Note: the PDK is modified. The flow below ran on IHP SG13G2 with a modified .lib file, in which the cells' delays, pin capacitances and power were randomly rescaled. The results are therefore not those of the original IHP SG13G2. The other PDK files (.lef, .gds, wire RC) are unchanged.

**config.mk**
```make
export PLATFORM = ihp-sg13g2
export DESIGN_NAME = layer_sequencer
export DESIGN_NICKNAME = d
export VERILOG_FILES = /design/src/rtl/layer_sequencer.sv
export SDC_FILE = /design/constraint.sdc
export NUM_CORES = 1
export LEC_CHECK = 0
export ABC_CLOCK_PERIOD_IN_PS = 2000
export BUFFER_PORTS_ARGS = -buffer_cell sg13g2_buf_4
export CAP_MARGIN = 10
export CORE_AREA = 25 25 135 138
export CTS_CLUSTER_SIZE = 7
export DETAILED_ROUTE_END_ITERATION = 16
export DIE_AREA = 0 0 160 163
export HOLD_SLACK_MARGIN = 0.15
export LIB_FILES = /design/modified/sg13g2_stdcell_typ_1p20V_25C.lib
export PLACE_DENSITY = 0.69
export SYNTH_ARGS = -nofsm -noshare
export SYNTH_HDL_FRONTEND = slang
export SYNTH_SLANG_ARGS = --single-unit
```
**constraint.sdc**
```tcl
create_clock -name clk -period 2 [get_ports clk]
set_clock_uncertainty 0.05 [all_clocks]
set_input_delay 0.1 -clock clk [delete_from_list [all_inputs] [get_ports clk]]
set_output_delay 0.1 -clock clk [all_outputs]
set_load 0.05 [all_outputs]
```
**src/rtl/layer_sequencer.sv**
```systemverilog
// Forward-pass sequencer: walks layer -> neuron -> input over one shared MAC/activation datapath.
// Optional cycle counter output oCiclos is built when LAYER_SEQUENCER_PERF_EN is defined.
module layer_sequencer #(
    parameter int ADDR_W  = 10,
    parameter int MAX_CAM = 4
) (
    input  logic                   clk,
    input  logic                   rst,
    input  logic                   iStart,
    input  logic                   iCfgOK,
    input  logic [2:0]             iQtdCamadas,
    input  logic [13*MAX_CAM-1:0]  iCfg,
    input  logic                   iMacRdy,
    output logic [1:0]             oLayer,
    output logic [4:0]             oNeuron,
    output logic [4:0]             oAddrX,
    output logic [ADDR_W-1:0]      oAddrW,
    output logic                   oMacClr,
    output logic                   oMacEn,
    output logic                   oBiasEn,
    output logic                   oActEn,
    output logic [1:0]             oFA,
    output logic                   oWrEn,
    output logic                   oBusy,
    output logic                   oDone
`ifdef LAYER_SEQUENCER_PERF_EN
    ,
    output logic [15:0]            oCiclos
`endif
);

    typedef struct packed {
        logic [4:0] neurons;
        logic       bias;
        logic [1:0] fa;
        logic [4:0] inputs;
    } cfg_t;

    typedef enum logic [2:0] {
        S_IDLE, S_LOAD, S_CLR, S_MAC, S_BIAS, S_ACT, S_WB, S_DONE
    } state_t;

    state_t            state, nstate;
    cfg_t              cfg_q, cfg_sel;
    logic [1:0]        layer;
    logic [4:0]        neuron, inp;
    logic [ADDR_W-1:0] addr;
    logic [2:0]        cnt, cnt_clamp;
    logic              accept, layer_more, nrn_more, inp_last;

    assign accept     = iStart & iCfgOK;
    assign cnt_clamp  = (iQtdCamadas > 3'(MAX_CAM)) ? 3'(MAX_CAM) : iQtdCamadas;
    assign cfg_sel    = cfg_t'(iCfg[13*int'(layer) +: 13]);
    assign layer_more = ({1'b0, layer} + 3'd1) < cnt;
    assign nrn_more   = ({1'b0, neuron} + 6'd1) < {1'b0, cfg_q.neurons};
    assign inp_last   = (inp + 5'd1) == cfg_q.inputs;

    always_ff @(negedge clk or negedge rst) begin
        if (!rst) state <= S_IDLE;
        else      state <= nstate;
    end

    always_comb begin
        nstate  = state;
        oMacClr = 1'b0;
        oMacEn  = 1'b0;
        oBiasEn = 1'b0;
        oActEn  = 1'b0;
        oWrEn   = 1'b0;
        oDone   = 1'b0;
        oBusy   = 1'b1;
        case (state)
            S_IDLE: begin
                oBusy = 1'b0;
                if (accept) nstate = S_LOAD;
            end
            S_LOAD: begin
                // the neuron count is judged on the word being latched this cycle
                if (cnt == 3'd0)                  nstate = S_DONE;
                else if (cfg_sel.neurons == 5'd0) nstate = layer_more ? S_LOAD : S_DONE;
                else                              nstate = S_CLR;
            end
            S_CLR: begin
                oMacClr = 1'b1;
                if (cfg_q.inputs != 5'd0) nstate = S_MAC;
                else if (cfg_q.bias)      nstate = S_BIAS;
                else                      nstate = S_ACT;
            end
            S_MAC: begin
                oMacEn = 1'b1;
                if (iMacRdy && inp_last) nstate = cfg_q.bias ? S_BIAS : S_ACT;
            end
            S_BIAS: begin
                oBiasEn = 1'b1;
                if (iMacRdy) nstate = S_ACT;
            end
            S_ACT: begin
                oActEn = 1'b1;
                nstate = S_WB;
            end
            S_WB: begin
                oWrEn = 1'b1;
                if (nrn_more)        nstate = S_CLR;
                else if (layer_more) nstate = S_LOAD;
                else                 nstate = S_DONE;
            end
            S_DONE: begin
                oDone  = 1'b1;
                nstate = S_IDLE;
            end
            default: nstate = S_IDLE;
        endcase
    end

    always_ff @(negedge clk or negedge rst) begin
        if (!rst) begin
            cfg_q  <= '0;
            layer  <= '0;
            neuron <= '0;
            inp    <= '0;
            addr   <= '0;
            cnt    <= '0;
        end else begin
            case (state)
                S_IDLE: if (accept) begin
                    layer <= '0;
                    addr  <= '0;
                    cnt   <= cnt_clamp;
                end
                S_LOAD: begin
                    cfg_q  <= cfg_sel;
                    neuron <= '0;
                    if (cnt != 3'd0 && cfg_sel.neurons == 5'd0 && layer_more)
                        layer <= layer + 2'd1;
                end
                S_CLR: inp <= '0;
                S_MAC: if (iMacRdy) begin
                    addr <= addr + 1'b1;
                    inp  <= inp + 5'd1;
                end
                S_BIAS: if (iMacRdy) addr <= addr + 1'b1;
                S_WB: begin
                    if (nrn_more)        neuron <= neuron + 5'd1;
                    else if (layer_more) layer  <= layer + 2'd1;
                end
                default: ;
            endcase
        end
    end

    assign oLayer  = layer;
    assign oNeuron = neuron;
    assign oAddrX  = inp;
    assign oAddrW  = addr;
    assign oFA     = cfg_q.fa;

`ifdef LAYER_SEQUENCER_PERF_EN
    always_ff @(negedge clk or negedge rst) begin
        if (!rst)                    oCiclos <= '0;
        else if (state == S_IDLE) begin
            if (accept)              oCiclos <= '0;
        end
        else if (oCiclos != 16'hFFFF) oCiclos <= oCiclos + 16'd1;
    end
`endif

endmodule

```
**ihp-sg13g2_excerpts/config.mk**
```make
# Excerpt of ihp-sg13g2/config.mk
# A value set with ?= is a default, which the design's own settings replace.
export DONT_USE_CELLS += \
sg13g2_lgcp_1 \
sg13g2_sighold \
sg13g2_slgcp_1 \
sg13g2_dfrbp_2
export MIN_ROUTING_LAYER    ?= Metal2
export MAX_ROUTING_LAYER    ?= Metal5
```
**ihp-sg13g2_excerpts/tech.lef**
```lef
# Excerpt of ihp-sg13g2/lef/sg13g2_tech.lef
LAYER Metal2
  TYPE ROUTING ;
  DIRECTION VERTICAL ;
  PITCH 0.48 ;
  WIDTH 0.20 ;
END Metal2
LAYER Metal3
  TYPE ROUTING ;
  DIRECTION HORIZONTAL ;
  PITCH 0.42 ;
  WIDTH 0.20 ;
END Metal3
LAYER Metal4
  TYPE ROUTING ;
  DIRECTION VERTICAL ;
  PITCH 0.48 ;
  WIDTH 0.20 ;
END Metal4
LAYER Metal5
  TYPE ROUTING ;
  DIRECTION HORIZONTAL ;
  PITCH 0.42 ;
  WIDTH 0.20 ;
END Metal5
# Excerpt of ihp-sg13g2/lef/sg13g2_stdcell.lef
SITE CoreSite
  CLASS CORE ;
  SIZE 0.48 BY 3.78 ;
END CoreSite
```
**ihp-sg13g2_excerpts/setRC.tcl**
```tcl
# Excerpt of ihp-sg13g2/setRC.tcl
# Resistance in kohm and capacitance in pF, per um of wire. Final timing uses extracted values instead.
set_layer_rc -layer Metal2 -resistance 2.53519E-03 -capacitance 1.69121E-04
set_layer_rc -layer Metal3 -resistance 1.54329E-03 -capacitance 1.82832E-04
set_layer_rc -layer Metal4 -resistance 6.31424E-04 -capacitance 1.66454E-04
set_layer_rc -layer Metal5 -resistance 6.84051E-04 -capacitance 8.57431E-05
set_wire_rc -signal -resistance 2.07259E-03 -capacitance 1.73072E-04
set_wire_rc -clock -resistance 2.48603E-03 -capacitance 1.44812E-04
```
**ihp-sg13g2_excerpts/modified/cells.lib**
```liberty
/* modified .lib: these are not the original PDK's values */
/* Excerpt of the modified library that the flow read. It holds, for a selection of cell families,
   the type with the most instances after synthesis (run 1). The tables are samples, cut to their
   first index points. Everything else is left out. */
/* /design/modified/sg13g2_stdcell_typ_1p20V_25C.lib (modified) */
library (sg13g2_stdcell_typ_1p20V_25C) {
  delay_model : table_lookup;
  capacitive_load_unit (1,pf);
  leakage_power_unit : "1pW";
  time_unit : "1ns";
  voltage_unit : "1V";
  input_threshold_pct_fall : 50;
  input_threshold_pct_rise : 50;
  nom_voltage : 1.2;
  output_threshold_pct_fall : 50;
  output_threshold_pct_rise : 50;
  slew_lower_threshold_pct_fall : 20;
  slew_lower_threshold_pct_rise : 20;
  slew_upper_threshold_pct_fall : 80;
  slew_upper_threshold_pct_rise : 80;
  power_lut_template (POWER_7x7ds1) {
    variable_1 : input_transition_time;
    variable_2 : total_output_net_capacitance;
  }
  lu_table_template (TIMING_DELAY_7x7ds1) {
    variable_1 : input_net_transition;
    variable_2 : total_output_net_capacitance;
  }
  power_lut_template (passive_POWER_7x1ds1) {
    variable_1 : input_transition_time;
  }
  cell (sg13g2_a21oi_1) {
    area : 9.072;
    cell_leakage_power : 112.187;
    pin (Y) {
      direction : "output";
      function : "!((A1*A2)+B1)";
      timing () {
        related_pin : "A1";
        timing_sense : negative_unate;
        timing_type : combinational;
        cell_rise (TIMING_DELAY_7x7ds1) {
          index_1 ("0.0186, 0.0966");
          index_2 ("0.001, 0.0234, 0.039");
          values ( \
            "0.073649, 0.280564, 0.421916", \
            "0.114057, 0.331524, 0.473542" \
          );
        }
      }
    }
    pin (A1) {
      direction : "input";
      capacitance : 0.00271253;
      rise_capacitance : 0.00268733;
      fall_capacitance : 0.00273773;
    }
    pin (A2) {
      direction : "input";
      capacitance : 0.00274454;
      rise_capacitance : 0.00278624;
      fall_capacitance : 0.00270284;
    }
    pin (B1) {
      direction : "input";
      capacitance : 0.00259046;
      rise_capacitance : 0.00265392;
      fall_capacitance : 0.00252701;
    }
  }
  cell (sg13g2_and2_1) {
    area : 9.072;
    cell_leakage_power : 101.831;
    pin (X) {
      direction : "output";
      function : "(A*B)";
      timing () {
        related_pin : "A";
        timing_sense : positive_unate;
        timing_type : combinational;
        cell_rise (TIMING_DELAY_7x7ds1) {
          index_1 ("0.0186, 0.0966, 0.174");
          index_2 ("0.001, 0.0234");
          values ( \
            "0.0888387, 0.18101", \
            "0.131973, 0.225448", \
            "0.160279, 0.254861" \
          );
        }
      }
    }
    pin (A) {
      direction : "input";
      capacitance : 0.00221203;
      rise_capacitance : 0.0022136;
      fall_capacitance : 0.00221044;
    }
    pin (B) {
      direction : "input";
      capacitance : 0.00220642;
      rise_capacitance : 0.00225286;
      fall_capacitance : 0.00215998;
    }
  }
  cell (sg13g2_buf_1) {
    area : 7.2576;
    cell_leakage_power : 105.904;
    pin (X) {
      direction : "output";
      function : "A";
      timing () {
        related_pin : "A";
        timing_sense : positive_unate;
        timing_type : combinational;
        cell_rise (TIMING_DELAY_7x7ds1) {
          index_1 ("0.0186, 0.0966");
          index_2 ("0.001, 0.0234");
          values ( \
            "0.0705753, 0.163747", \
            "0.117824, 0.211904" \
          );
        }
      }
    }
    pin (A) {
      direction : "input";
      capacitance : 0.00237656;
      rise_capacitance : 0.00240737;
      fall_capacitance : 0.00234575;
    }
  }
  cell (sg13g2_dfrbpq_1) {
    area : 48.9888;
    cell_leakage_power : 296.099;
    pin (Q) {
      direction : "output";
      function : "IQ";
      timing () {
        related_pin : "CLK";
        timing_sense : non_unate;
        timing_type : rising_edge;
        cell_rise (TIMING_DELAY_7x7ds1) {
          index_1 ("0.0186, 0.0966, 0.174");
          index_2 ("0.001, 0.0234, 0.039");
          values ( \
            "0.164128, 0.232634, 0.278116", \
            "0.203577, 0.272687, 0.318291", \
            "0.23053, 0.299513, 0.345105" \
          );
        }
      }
    }
    pin (CLK) {
      direction : "input";
      capacitance : 0.0026035;
      rise_capacitance : 0.00279119;
      fall_capacitance : 0.00238453;
      internal_power () {
        rise_power (passive_POWER_7x1ds1) {
          index_1 ("0.0186, 0.0966");
          values ( \
            "0.0153551, 0.0148181" \
          );
        }
      }
    }
    pin (D) {
      direction : "input";
      capacitance : 0.00133444;
      rise_capacitance : 0.00132496;
      fall_capacitance : 0.00134394;
    }
    pin (RESET_B) {
      direction : "input";
      capacitance : 0.00478146;
      rise_capacitance : 0.00479079;
      fall_capacitance : 0.00477368;
    }
    ff (IQ,IQN) {
      clear : "RESET_B'";
      clocked_on : "CLK";
      next_state : "D";
    }
  }
  cell (sg13g2_inv_1) {
    area : 5.4432;
    cell_leakage_power : 77.4939;
    pin (Y) {
      direction : "output";
      function : "!(A)";
      timing () {
        related_pin : "A";
        timing_sense : negative_unate;
        timing_type : combinational;
        cell_rise (TIMING_DELAY_7x7ds1) {
          index_1 ("0.0186, 0.0966, 0.174");
          index_2 ("0.001, 0.0234");
          values ( \
            "0.0322866, 0.133288", \
            "0.0625384, 0.199985", \
            "0.0776511, 0.252817" \
          );
        }
      }
    }
    pin (A) {
      direction : "input";
      capacitance : 0.00246601;
      rise_capacitance : 0.00251051;
      fall_capacitance : 0.00242151;
    }
  }
  cell (sg13g2_mux2_1) {
    area : 18.144;
    cell_leakage_power : 263.583;
    pin (X) {
      direction : "output";
      function : "(!S*A0)+(S*A1)";
      timing () {
        related_pin : "A0";
        timing_sense : positive_unate;
        timing_type : combinational;
        cell_rise (TIMING_DELAY_7x7ds1) {
          index_1 ("0.0186, 0.0966, 0.174");
          index_2 ("0.001, 0.0234, 0.039");
          values ( \
            "0.131419, 0.248891, 0.322731", \
            "0.190493, 0.30852, 0.38252", \
            "0.230693, 0.350205, 0.424443" \
          );
        }
      }
      internal_power () {
        related_pin : "S";
        rise_power (POWER_7x7ds1) {
          index_1 ("0.0186, 0.0966");
          index_2 ("0.001, 0.0234, 0.039");
          values ( \
            "0.00807833, 0.00841706, 0.00844153", \
            "0.00799703, 0.00831859, 0.00837057" \
          );
        }
      }
    }
    pin (A0) {
      direction : "input";
      capacitance : 0.00239127;
      rise_capacitance : 0.00242779;
      fall_capacitance : 0.00235475;
    }
    pin (A1) {
      direction : "input";
      capacitance : 0.00248076;
      rise_capacitance : 0.00251713;
      fall_capacitance : 0.0024444;
    }
    pin (S) {
      direction : "input";
      capacitance : 0.00434327;
      rise_capacitance : 0.00438307;
      fall_capacitance : 0.00430347;
    }
  }
  cell (sg13g2_nand2_1) {
    area : 7.2576;
    cell_leakage_power : 51.9972;
    pin (Y) {
      direction : "output";
      function : "!(A*B)";
      timing () {
        related_pin : "A";
        timing_sense : negative_unate;
        timing_type : combinational;
        cell_rise (TIMING_DELAY_7x7ds1) {
          index_1 ("0.0186, 0.0966, 0.174");
          index_2 ("0.001, 0.0234");
          values ( \
            "0.0215821, 0.0825173", \
            "0.0415203, 0.123037", \
            "0.0514703, 0.155143" \
          );
        }
      }
    }
    pin (A) {
      direction : "input";
      capacitance : 0.00346312;
      rise_capacitance : 0.00351317;
      fall_capacitance : 0.00341306;
    }
    pin (B) {
      direction : "input";
      capacitance : 0.00357374;
      rise_capacitance : 0.00371524;
      fall_capacitance : 0.00343224;
    }
  }
  cell (sg13g2_nor2_1) {
    area : 7.2576;
    cell_leakage_power : 49.7541;
    pin (Y) {
      direction : "output";
      function : "!(A+B)";
      timing () {
        related_pin : "A";
        timing_sense : negative_unate;
        timing_type : combinational;
        cell_rise (TIMING_DELAY_7x7ds1) {
          index_1 ("0.0186, 0.0966");
          index_2 ("0.001, 0.0234, 0.039");
          values ( \
            "0.0381726, 0.157354, 0.239053", \
            "0.0597056, 0.185676, 0.26765" \
          );
        }
      }
    }
    pin (A) {
      direction : "input";
      capacitance : 0.00288865;
      rise_capacitance : 0.00286157;
      fall_capacitance : 0.00291572;
    }
    pin (B) {
      direction : "input";
      capacitance : 0.00277311;
      rise_capacitance : 0.00284313;
      fall_capacitance : 0.00270307;
    }
  }
  cell (sg13g2_o21ai_1) {
    area : 9.072;
    cell_leakage_power : 74.7176;
    pin (Y) {
      direction : "output";
      function : "!((A1+A2)*B1)";
      timing () {
        related_pin : "A1";
        timing_sense : negative_unate;
        timing_type : combinational;
        cell_rise (TIMING_DELAY_7x7ds1) {
          index_1 ("0.0186, 0.0966, 0.174");
          index_2 ("0.001, 0.0234");
          values ( \
            "0.0768677, 0.257171", \
            "0.109651, 0.294437", \
            "0.130967, 0.32633" \
          );
        }
      }
      internal_power () {
        related_pin : "B1";
        rise_power (POWER_7x7ds1) {
          index_1 ("0.0186, 0.0966, 0.174");
          index_2 ("0.001, 0.0234");
          values ( \
            "0.0024166, 0.00314943", \
            "0.00219775, 0.00281263", \
            "0.00240933, 0.00260621" \
          );
        }
      }
    }
    pin (A1) {
      direction : "input";
      capacitance : 0.00296696;
      rise_capacitance : 0.00304848;
      fall_capacitance : 0.00288545;
    }
    pin (A2) {
      direction : "input";
      capacitance : 0.00293973;
      rise_capacitance : 0.00310424;
      fall_capacitance : 0.00277522;
    }
    pin (B1) {
      direction : "input";
      capacitance : 0.00282447;
      rise_capacitance : 0.00290367;
      fall_capacitance : 0.00274528;
    }
  }
  cell (sg13g2_or2_1) {
    area : 9.072;
    cell_leakage_power : 143.619;
    pin (X) {
      direction : "output";
      function : "(A+B)";
      timing () {
        related_pin : "A";
        timing_sense : positive_unate;
        timing_type : combinational;
        cell_rise (TIMING_DELAY_7x7ds1) {
          index_1 ("0.0186, 0.0966");
          index_2 ("0.001, 0.0234");
          values ( \
            "0.0913141, 0.198192", \
            "0.151519, 0.259245" \
          );
        }
      }
    }
    pin (A) {
      direction : "input";
      capacitance : 0.00212313;
      rise_capacitance : 0.002115;
      fall_capacitance : 0.00213124;
    }
    pin (B) {
      direction : "input";
      capacitance : 0.00197552;
      rise_capacitance : 0.00202011;
      fall_capacitance : 0.00193093;
    }
  }
  cell (sg13g2_xor2_1) {
    area : 14.5152;
    cell_leakage_power : 157.094;
    pin (X) {
      direction : "output";
      function : "(A^B)";
      timing () {
        related_pin : "A";
        timing_sense : non_unate;
        timing_type : combinational;
        cell_rise (TIMING_DELAY_7x7ds1) {
          index_1 ("0.0186, 0.0966");
          index_2 ("0.001, 0.0234, 0.039");
          values ( \
            "0.0575517, 0.186854, 0.275412", \
            "0.0855928, 0.219292, 0.308138" \
          );
        }
      }
    }
    pin (A) {
      direction : "input";
      capacitance : 0.00614744;
      rise_capacitance : 0.00622061;
      fall_capacitance : 0.00607426;
    }
    pin (B) {
      direction : "input";
      capacitance : 0.0054951;
      rise_capacitance : 0.00558194;
      fall_capacitance : 0.00540826;
    }
  }
}
```
# results with the modified .lib
[Use of the excerpt's cells after synthesis (run 1)]
Instances and area
  dfrbpq_1: number 41, area 2008.5 sq um
  o21ai_1: number 34, area 308.4 sq um
  nor2_1: number 24, area 174.2 sq um
  nand2_1: number 23, area 166.9 sq um
  inv_1: number 23, area 125.2 sq um
  mux2_1: number 14, area 254.0 sq um
  a21oi_1: number 13, area 117.9 sq um
  buf_1: number 11, area 79.8 sq um
  or2_1: number 9, area 81.6 sq um
  xor2_1: number 5, area 72.6 sq um
  and2_1: number 4, area 36.3 sq um
  other types (19): number 114, area 1616.3 sq um
  all cells: number 315, area 5041.9 sq um

# results with the modified .lib
==> flow_metrics.py, run 1 <==
metrics = {
    "floorplan": {
        "placementRows": 29,
        "tapCellCount": 0,
        "die_area_mm2": 0.02608,
        "start_util_pct": 42.03,
        "die_x_um": 160,
        "dieHeight_um": 163,
        "core_mm2": 0.01200,
        "ios": 91,
    },
    "sta": {
        "rsz0062_at_grt": "yes",
        "whs_ps": 279.1,
        "finalSetupTns_ps": -2973,
        "slew_headroom_pct": 84.26,
        "setup_ws_ps": -337.8,
        "drv_slew": 0,
        "setup_viol": 14,
        "drv_fanout": 0,
        "worstMarginPinSlew_ps": 394.7,
        "finalHoldViolations": 0,
    },
    "global_routing": {
        "grt_max_degree": 9,
        "grt_pass1_vias": 3254,
        "grtUsageTotal_pct": 7.513,
        "gr-total-overflow": 0,
        "grt_first_pass_wirelength_um": 22200,
        "antenna_found_initial": 0,
    },
    "layout": {
        "drive_above_1_share_pct": 29.84,
        "final_nets": 618,
        "syn_to_final_growth_pct": 63.44,
        "final-seq-area_mm2": 0.002043,
        "diodes": 0,
        "fillCellCount": 575,
        "multiInputGateArea_mm2": 0.002832,
        "final_cells": 563,
    },
    "worst_setup_path": {
        "critPathMaxFanout": 3,
        "cpMostUsedCell": "buf_8",
        "cpMaxStageDelayCell": "dfrbpq_2",
        "startpoint": "state[1]",
        "critPathMaxStageDelay_ps": 230,
        "endpoint_kind": "primary output",
        "crit_path_start_kind": "flop",
        "path_cells": "buf_8 -> buf_8 -> nor3_2 -> inv_4 -> buf_16",
        "reg2reg_from": "state[2]",
        "critical_path_required_ps": 1850,
        "cp_num_buf_inv": 4,
        "crit_family": "buffers and inverters",
        "cp.arrival_ps": 2190,
        "critical_path_class": "reg2out",
    },
    "yosys": {
        "synth_top_cell_by_area": "dfrbpq_1",
        "ys_warn_count": 1,
        "ys.flop_type": "dfrbpq_1",
        "synth_top_area_share_pct": 39.84,
        "syn_nets": 375,
        "syn_inst": 315,
        "ys_seq_area_share_pct": 39.84,
        "synth_cell_type_count": 30,
        "synth_area_leaders": "dfrbpq_1 (40%), mux4_1 (9.8%), o21ai_1 (6.1%)",
        "syn_area_mm2": 0.005042,
        "synth_area_per_cell_um2": 16.01,
        "synth_most_common_cell": "dfrbpq_1",
        "synth-seq-cells": 41,
        "ys_top_cells_by_count": "dfrbpq_1 (41), o21ai_1 (34), nor2_1 (24)",
    },
    "outcome": {
        "violations": "setup timing",
        "status": "finished with violations",
    },
    "placed_design": {
        "portBuffers": 90,
        "gp_congestion": 0.5432,
        "dp.cells": 457,
        "dp_hpwl_um": 10580,
    },
    "route": {
        "postRouteAntennaNets": 0,
        "routed_via_density": 5.794,
        "first_pass_iters": 4,
        "vias": 3262,
        "wl_per_cell_um": 26.27,
        "drc": 0,
        "drt_iter0_drc": 206,
        "wl_um": 14790,
    },
    "power": {
        "p_leak_nw": 224.7,
        "peakVddDrop_mv": 8.445,
        "powerDensity_mw_per_mm2": 722.2,
        "finalPower_mw": 5.952,
    },
    "clock_tree": {
        "clk_latency_ps": 360,
        "h-tree-depth": 3,
        "cts.path.max_buffers": 2,
        "clk_pin_slew_ps": 60,
        "cts_root_buffer": "buf_4",
        "numCtsBuffers": 9,
        "cts_tree": "done",
        "cts_sinks": 41,
    },
    "min_path": {
        "min_path_type": "reg2reg",
        "worstHoldStart": "cnt[0]",
    },
    "job": {
        "drv_cap": 0,
    },
}
[routing by layer]
| metal | vias up | wire (µm) | global-route usage [%] |
|---|---|---|---|
| Metal2 | 1471 | 8267 | 20.40 |
| Metal5 | - | 12 | 0 |
| Metal1 | 1673 | - | - |
| Metal3 | 114 | 5733 | 10.25 |
| Metal4 | 4 | 777 | 0.7886 |
[path summary, 6_finish.rpt]
kind	to	slack [ps]	depth (start not counted)
worst min-delay path	cnt[0]	280	2
worst max register to register	state[1]	-220	17
worst min register to register	cnt[0]	280	2
max in group asynchronous	cnt[1]	500	2
worst max-delay path	oBusy	-340	5
min in group asynchronous	oAddrW[9]	970	1
[per-stage QoR]
step	utilization, %	instance area, µm²	setup slack, ps
after floorplan	-	5115	-400.4
after global placement	56.70	6802	-547.5
after detailed placement	56.70	6802	-611.6
after CTS	65.26	7829	-221.1
after global routing	68.69	8241	-446.2
final	68.69	8241	-337.8
[area by class of cell]
class,instances,area share [%]
multi-input cells,234,34.37
repair buffers,208,34.17
flip-flops and latches,41,24.79
clock inverters,48,3.170
inverters,23,1.915
clock buffers,9,1.585
[placed cells by master (no fill, tap or decap), types with 4 or more instances in the layout]
| cell type | n |
|---|---|
| buf_1 | 94 |
| buf_4 | 67 |
| inv_1 | 65 |
| buf_8 | 39 |
| o21ai_1 | 34 |
| dfrbpq_1 | 22 |
| nor2_1 | 19 |
| dfrbpq_2 | 19 |
| nand2_1 | 18 |
| nand3_1 | 17 |
| nor3_1 | 16 |
| mux2_1 | 14 |
| mux4_1 | 13 |
| buf_2 | 11 |
| a21oi_1 | 10 |
| a21o_1 | 10 |
| or2_1 | 9 |
| a22oi_1 | 9 |
| nand2b_1 | 6 |
| buf_16 | 6 |
| a221oi_1 | 5 |
| nand2_2 | 5 |
| nand4_1 | 5 |
| xor2_1 | 5 |
| nor2_2 | 5 |
| a21oi_2 | 4 |
| nor2b_1 | 4 |
| xnor2_1 | 4 |
| or4_1 | 4 |
[flip-flops by register name, summed over array words and instances, names as in the netlist]
signal	cells
oAddrW	10
oFA	2
oLayer	2
cnt	3
oNeuron	5
state	3
oAddrX	5
cfg_q	11
[worst register-to-register path: stages, from the launching register on]
cell	delay [ps]
dfrbpq_2	240
buf_8	130
nor2_2	80
buf_1	110
buf_1	110
buf_1	110
buf_1	100
buf_1	100
buf_1	120
buf_1	140
buf_1	130
buf_2	120
buf_2	110
buf_1	100
buf_1	110
buf_1	130
nand2_1	70
nand3_1	70
[cells by family after synthesis]
logic type	share of synthesized area, %
AO/OA/AOI/OAI	14.64
multiplexers	14.86
flip-flops	39.84
XOR/XNOR	2.591
buffers and inverters	5.830
AND/OR/NAND/NOR	22.24
[power breakdown]
part | total [mW] | internal (mW) | switching (mW)
combinational | 2.91 | 1.66 | 1.25
clock | 0.603 | 0.295 | 0.308
sequential | 2.43 | 2.17 | 0.265
[timing repair]
item                                    CTS  global route
endpoints found under the setup margin   27            45
hold buffers                              0             0
setup buffers                            44            18
cloned                                    0             0
gates resized for setup                  50            51
pin swaps                                 9            27
Note: power is estimated with default switching activity, not from simulation.
==> run 2, diff against run 1 <==
--- a/config.mk
+++ b/config.mk
@@ -5,7 +5,7 @@
 export SDC_FILE = /design/constraint.sdc
 export NUM_CORES = 1
 export LEC_CHECK = 0
-export ABC_CLOCK_PERIOD_IN_PS = 2000
+export ABC_CLOCK_PERIOD_IN_PS = 3000
 export BUFFER_PORTS_ARGS = -buffer_cell sg13g2_buf_4
 export CAP_MARGIN = 10
 export CORE_AREA = 25 25 135 138
@@ -14,7 +14,7 @@
 export DIE_AREA = 0 0 160 163
 export HOLD_SLACK_MARGIN = 0.15
 export LIB_FILES = /design/modified/sg13g2_stdcell_typ_1p20V_25C.lib
-export PLACE_DENSITY = 0.69
+export PLACE_DENSITY = 0.78
 export SYNTH_ARGS = -nofsm -noshare
 export SYNTH_HDL_FRONTEND = slang
 export SYNTH_SLANG_ARGS = --single-unit
==> constraint.sdc (replaced) <==
create_clock -name clk -period 3 [get_ports clk]
set_clock_uncertainty 0.05 [all_clocks]
set_input_delay 0.15 -clock clk [delete_from_list [all_inputs] [get_ports clk]]
set_output_delay 0.15 -clock clk [all_outputs]
set_load 0.05 [all_outputs]
# results with the modified .lib
==> run 2 against run 1 <==
The flow now finishes without violations. Non-clock buffer count down 78. Worst hold slack improved by 2.4 ps. Combinational power down 54%. Setup slack better by 410 ps. Core utilization is 11 points lower. Clock power shrank 34%. Global-route usage fell by 1.0 points. Critical endpoint unchanged. Largest power group is now registers.
==> flow_metrics.py, run 2 (same netlist as run 1, synthesis figures left out) <==
metrics = {
    "route": {
        "postRouteAntennaNets": 0,
        "drc": 0,
        "vias": 2820,
        "wl_per_cell_um": 25.42,
        "drt_iter0_drc": 171,
        "first_pass_iters": 4,
        "routed_via_density": 5.814,
        "wl_um": 12330,
    },
    "worst_setup_path": {
        "critical_path_required_ps": 2800,
        "reg2reg_to": "oLayer[0]",
        "cp.arrival_ps": 2730,
        "critPathMaxStageDelay_ps": 200,
        "crit_family": "buffers and inverters",
        "cp_num_buf_inv": 3,
        "reg2reg_from": "oNeuron[1]",
        "cpMaxStageDelayCell": "dfrbpq_1",
        "r2r_slack_ps": 480,
        "endpoint_kind": "primary output",
        "critical_path_class": "reg2out",
        "crit_path_start_kind": "flop",
        "path_cells": "buf_1 -> nor3_1 -> inv_1 -> buf_4",
        "critPathMaxFanout": 8,
        "reg2reg_depth": 8,
    },
    "global_routing": {
        "grtUsageTotal_pct": 6.463,
        "antenna_found_initial": 0,
        "grt_pass1_vias": 2841,
        "grt_max_degree": 9,
        "grt_first_pass_wirelength_um": 19210,
        "gr-total-overflow": 0,
    },
    "sta": {
        "slew_headroom_pct": 79.71,
        "rsz0062_at_grt": "yes",
        "drv_slew": 0,
        "setup_viol": 0,
        "setup_ws_ps": 74.03,
        "drv_fanout": 0,
        "worstMarginPinSlew_ps": 508.6,
        "finalHoldViolations": 0,
    },
    "layout": {
        "finish.utilization_pct": 57.53,
        "largest_reg_flops": 11,
        "layout_common_cells": "buf_4 (99), inv_1 (68), dfrbpq_1 (40)",
        "final_nets": 540,
        "fillCellCount": 662,
        "drive_above_1_share_pct": 22.47,
        "final_cells": 485,
        "layout_commonest_cell": "buf_4",
        "syn_to_final_growth_pct": 36.88,
        "diodes": 0,
        "regMostFlops": "cfg_q",
    },
    "min_path": {
        "min_path_type": "reg2reg",
        "worstHoldStart": "oAddrW[9]",
        "whs_path_depth": 2,
        "min_to": "oAddrW[9]",
    },
    "placed_design": {
        "dp.cells": 429,
        "dp_hpwl_um": 10190,
        "dp_slack_ps": -170.5,
        "gp_congestion": 0.5699,
        "portBuffers": 90,
    },
    "floorplan": {
        "placementRows": 29,
        "start_util_pct": 42.03,
        "core_mm2": 0.01200,
        "ios": 91,
        "die_x_um": 160,
        "tapCellCount": 0,
        "dieHeight_um": 163,
        "die_area_mm2": 0.02608,
    },
    "clock_tree": {
        "cts_hold_buf": 0,
        "h-tree-depth": 3,
        "clk_latency_ps": 350,
        "numCtsBuffers": 9,
        "cts_tree": "done",
        "cts_sinks": 41,
        "clk_pin_slew_ps": 50,
        "postCtsSetupBuffers": 0,
        "cts.path.max_buffers": 2,
        "cts_root_buffer": "buf_4",
    },
    "power": {
        "powerDensity_mw_per_mm2": 477.7,
        "peakVddDrop_mv": 7.352,
        "p_leak_nw": 241.4,
    },
    "outcome": {
        "status": "complete, no violations",
    },
    "job": {
        "drv_cap": 0,
    },
}
## run 2: how the worst max path moves through the flow
stage / start / end / slack, ps / cells past startpoint
detailed placement: iCfg[49] / oLayer[1] / -170 / 8
CTS: state[2] / oWrEn / 9 / 4
finish: state[1] / oBusy / 70 / 4
global route: state[1] / oMacClr / -80 / 4
global placement: iCfg[49] / oLayer[1] / -100 / 8
floorplan: iCfg[49] / oLayer[1] / 40 / 7
## run 2: final cells by class
type | count | area (µm²) | area share, %
Clock inverter | 48 | 261.3 | 3.785
Inverter | 23 | 130.6 | 1.893
Clock buffer | 9 | 130.6 | 1.893
Sequential cell | 41 | 2010 | 29.13
Timing Repair Buffer | 130 | 1618 | 23.45
Multi-Input combinational cell | 234 | 2751 | 39.85
## run 2: where the power goes
part	switching, mW	internal [mW]
combinational	0.676	0.653
clock	0.199	0.197
sequential	0.151	1.42
## run 2: stage by stage
| stage | instance area (µm²) | total power [mW] | hold WS, ps | TNS (ps) |
|---|---|---|---|---|
| global route | 6902 | 3.497 | 314.1 | -213.5 |
| floorplan | 5053 | 2.504 | 233.0 | 0 |
| global placement | 6492 | 2.924 | 250.0 | -144.5 |
| detailed placement | 6492 | 2.957 | 271.7 | -468.5 |
| finish | 6902 | 3.297 | 281.5 | 0 |
| CTS | 6878 | 3.291 | 285.8 | 0 |
## run 2: worst reg2reg max path: stages (launching register included)
cell and delay [ps]:
dfrbpq_1 250, buf_1 210, nand3_1 250, or2_1 350, o21ai_1 140, a221oi_1 150
a221oi_1 500, o21ai_1 200, mux2_1 290
## run 2: per-layer routing
layer   up-vias  GRT usage, %  routed length [µm]
Metal2     1231         17.39                6917
Metal3       72         9.378                4944
Metal1     1515             -                   -
Metal4        2        0.1052                 427
Metal5        -             0                  39
## run 2: what timing repair did
item	CTS	global route
resized for setup	0	7
setup endpoints to repair	0	6
endpoints found under the hold margin	0	0
==> run 3, diff against run 2 <==
--- a/config.mk
+++ b/config.mk
@@ -5,11 +5,10 @@
 export SDC_FILE = /design/constraint.sdc
 export NUM_CORES = 1
 export LEC_CHECK = 0
-export ABC_CLOCK_PERIOD_IN_PS = 3000
+export ABC_CLOCK_PERIOD_IN_PS = 3650
 export BUFFER_PORTS_ARGS = -buffer_cell sg13g2_buf_4
 export CAP_MARGIN = 10
 export CORE_AREA = 25 25 135 138
-export CTS_CLUSTER_SIZE = 7
 export DETAILED_ROUTE_END_ITERATION = 16
 export DIE_AREA = 0 0 160 163
 export HOLD_SLACK_MARGIN = 0.15
==> constraint.sdc (replaced) <==
create_clock -name clk -period 3.65 [get_ports clk]
set_clock_uncertainty 0.05 [all_clocks]
set_input_delay 0.1825 -clock clk [delete_from_list [all_inputs] [get_ports clk]]
set_output_delay 0.1825 -clock clk [all_outputs]
set_load 0.05 [all_outputs]
# results with the modified .lib
==> run 3 against run 2 <==
Global-route usage is 0.12 points higher. Critical path depth is 1 higher. Sequential share of layout area grew 0.50 points. Clock power fell by 17%. Register-to-register slack better by 630 ps. Combinational power down 18%. Critical path type unchanged. Largest cell class unchanged. Largest power group unchanged. Highest routed layer is now Metal4.
==> flow_metrics.py, run 3 (same netlist as run 1, synthesis figures left out) <==
metrics = {
    "clock_tree": {
        "cts_hold_buf": 0,
        "h-tree-depth": 3,
        "clk_pin_slew_ps": 50,
        "cts_tree": "done",
        "numCtsBuffers": 9,
        "cts_sinks": 41,
        "clk_latency_ps": 360,
        "cts_root_buffer": "buf_4",
        "cts.path.max_buffers": 2,
    },
    "layout": {
        "fillCellCount": 703,
        "layout_common_cells": "buf_4 (99), inv_1 (69), dfrbpq_1 (41)",
        "diodes": 0,
        "largest_reg_flops": 11,
        "drive_above_1_share_pct": 21.78,
        "final_nets": 528,
        "layout_commonest_cell": "buf_4",
        "regMostFlops": "cfg_q",
        "syn_to_final_growth_pct": 34.47,
    },
    "placed_design": {
        "gp_congestion": 0.5483,
        "portBuffers": 90,
        "dp_hpwl_um": 10210,
    },
    "worst_setup_path": {
        "reg2reg_from": "oNeuron[1]",
        "startpoint": "state[2]",
        "critPathMaxFanout": 6,
        "cp.arrival_ps": 3270,
        "endpoint_kind": "primary output",
        "critical_path_required_ps": 3420,
        "crit_path_start_kind": "flop",
        "critical_path_class": "reg2out",
    },
    "job": {
        "drv_cap": 0,
    },
    "route": {
        "drt_iter0_drc": 207,
        "wl_metal2_um": 7301,
        "routed_via_density": 5.939,
        "drc": 0,
        "metal4_wirelength_um": 359,
        "wl_um": 12580,
        "postRouteAntennaNets": 0,
        "wl_per_cell_um": 26.59,
        "first_pass_iters": 4,
        "vias": 2809,
        "maxUsedRoutingLayer": "Metal4",
        "dr_wl_metal3_um": 4914,
    },
    "floorplan": {
        "die_area_mm2": 0.02608,
        "tapCellCount": 0,
        "placementRows": 29,
        "start_util_pct": 42.03,
        "die_x_um": 160,
        "ios": 91,
        "dieHeight_um": 163,
        "core_mm2": 0.01200,
    },
    "sta": {
        "whs_ps": 261.2,
        "slew_headroom_pct": 79.87,
        "drv_fanout": 0,
        "finalHoldViolations": 0,
        "setup_viol": 0,
        "rsz0062_at_grt": "no",
        "finalSetupTns_ps": 0,
        "drv_slew": 0,
        "worstMarginPinSlew_ps": 504.8,
    },
    "min_path": {
        "worstHoldStart": "cnt[0]",
        "min_path_type": "reg2reg",
    },
    "global_routing": {
        "grt_pass1_vias": 2793,
        "grt_first_pass_wirelength_um": 19210,
        "antenna_found_initial": 0,
        "gr-total-overflow": 0,
        "grtUsageTotal_pct": 6.580,
        "grt_max_degree": 9,
    },
    "outcome": {
        "status": "complete, no violations",
    },
    "power": {
        "p_leak_nw": 241.1,
        "finalPower_mw": 2.685,
        "peakVddDrop_mv": 4.741,
        "powerDensity_mw_per_mm2": 396.0,
    },
}
==> run 3: cell count changes in the layout (fill, tap and decap cells not counted), sizes merged <==
cell	delta
buf	-12
==> run 3: final timing paths <==
path | endpoint | slack (ps) | cells past startpoint
worst max-delay path | oMacClr | 150 | 5
worst min-delay path | cnt[0] | 260 | 2
worst max register to register | oLayer[0] | 1110 | 8
worst min register to register | cnt[0] | 260 | 2
max in group asynchronous | oAddrX[4] | 1100 | 3
min in group asynchronous | oLayer[1] | 1870 | 1
==> run 3: final cells by class <==
class                           count  area [µm²]  share of cell area (%)
Multi-Input combinational cell    234        2740                   40.41
Sequential cell                    41        2009                   29.62
Timing Repair Buffer              118        1511                   22.29
Clock inverter                     48       261.3                   3.853
Clock buffer                        9       130.6                   1.927
Inverter                           23       128.8                   1.900
==> run 3: metal layers <==
metal,track usage [%],up-vias
Metal1,-,1484
Metal2,18.68,1252
Metal3,8.874,73
Metal4,0.01753,0
Metal5,0,-
==> run 3: timing repair <==
item | 4_1_cts | 5_1_grt
setup buffers | 0 | 0
setup endpoints to repair | 0 | 1
resized for setup | 0 | 1
hold endpoints to repair | 0 | 0
==> run 3: critical path, stage by stage, from the launching register on <==
cell	delay, ps
dfrbpq_1	240
buf_1	200
inv_1	180
nand2_1	180
nor2_1	90
buf_4	200
==> run 3: metrics by stage <==
step,utilization (%),worst slack (ps),instances,instance area (µm²)
global route,56.52,1.576,473,6780
global placement,53.28,129.9,417,6392
detailed placement,53.28,78.00,417,6392
finish,56.52,146.9,473,6780
floorplan,-,255.9,315,5042
CTS,56.50,118.9,473,6779
==> run 3: report_power, final <==
group	internal (mW)	switching, mW	total [mW]
registers	1.17	0.107	1.27
logic	0.516	0.569	1.09
clock network	0.162	0.164	0.326
total	1.84	0.840	2.68
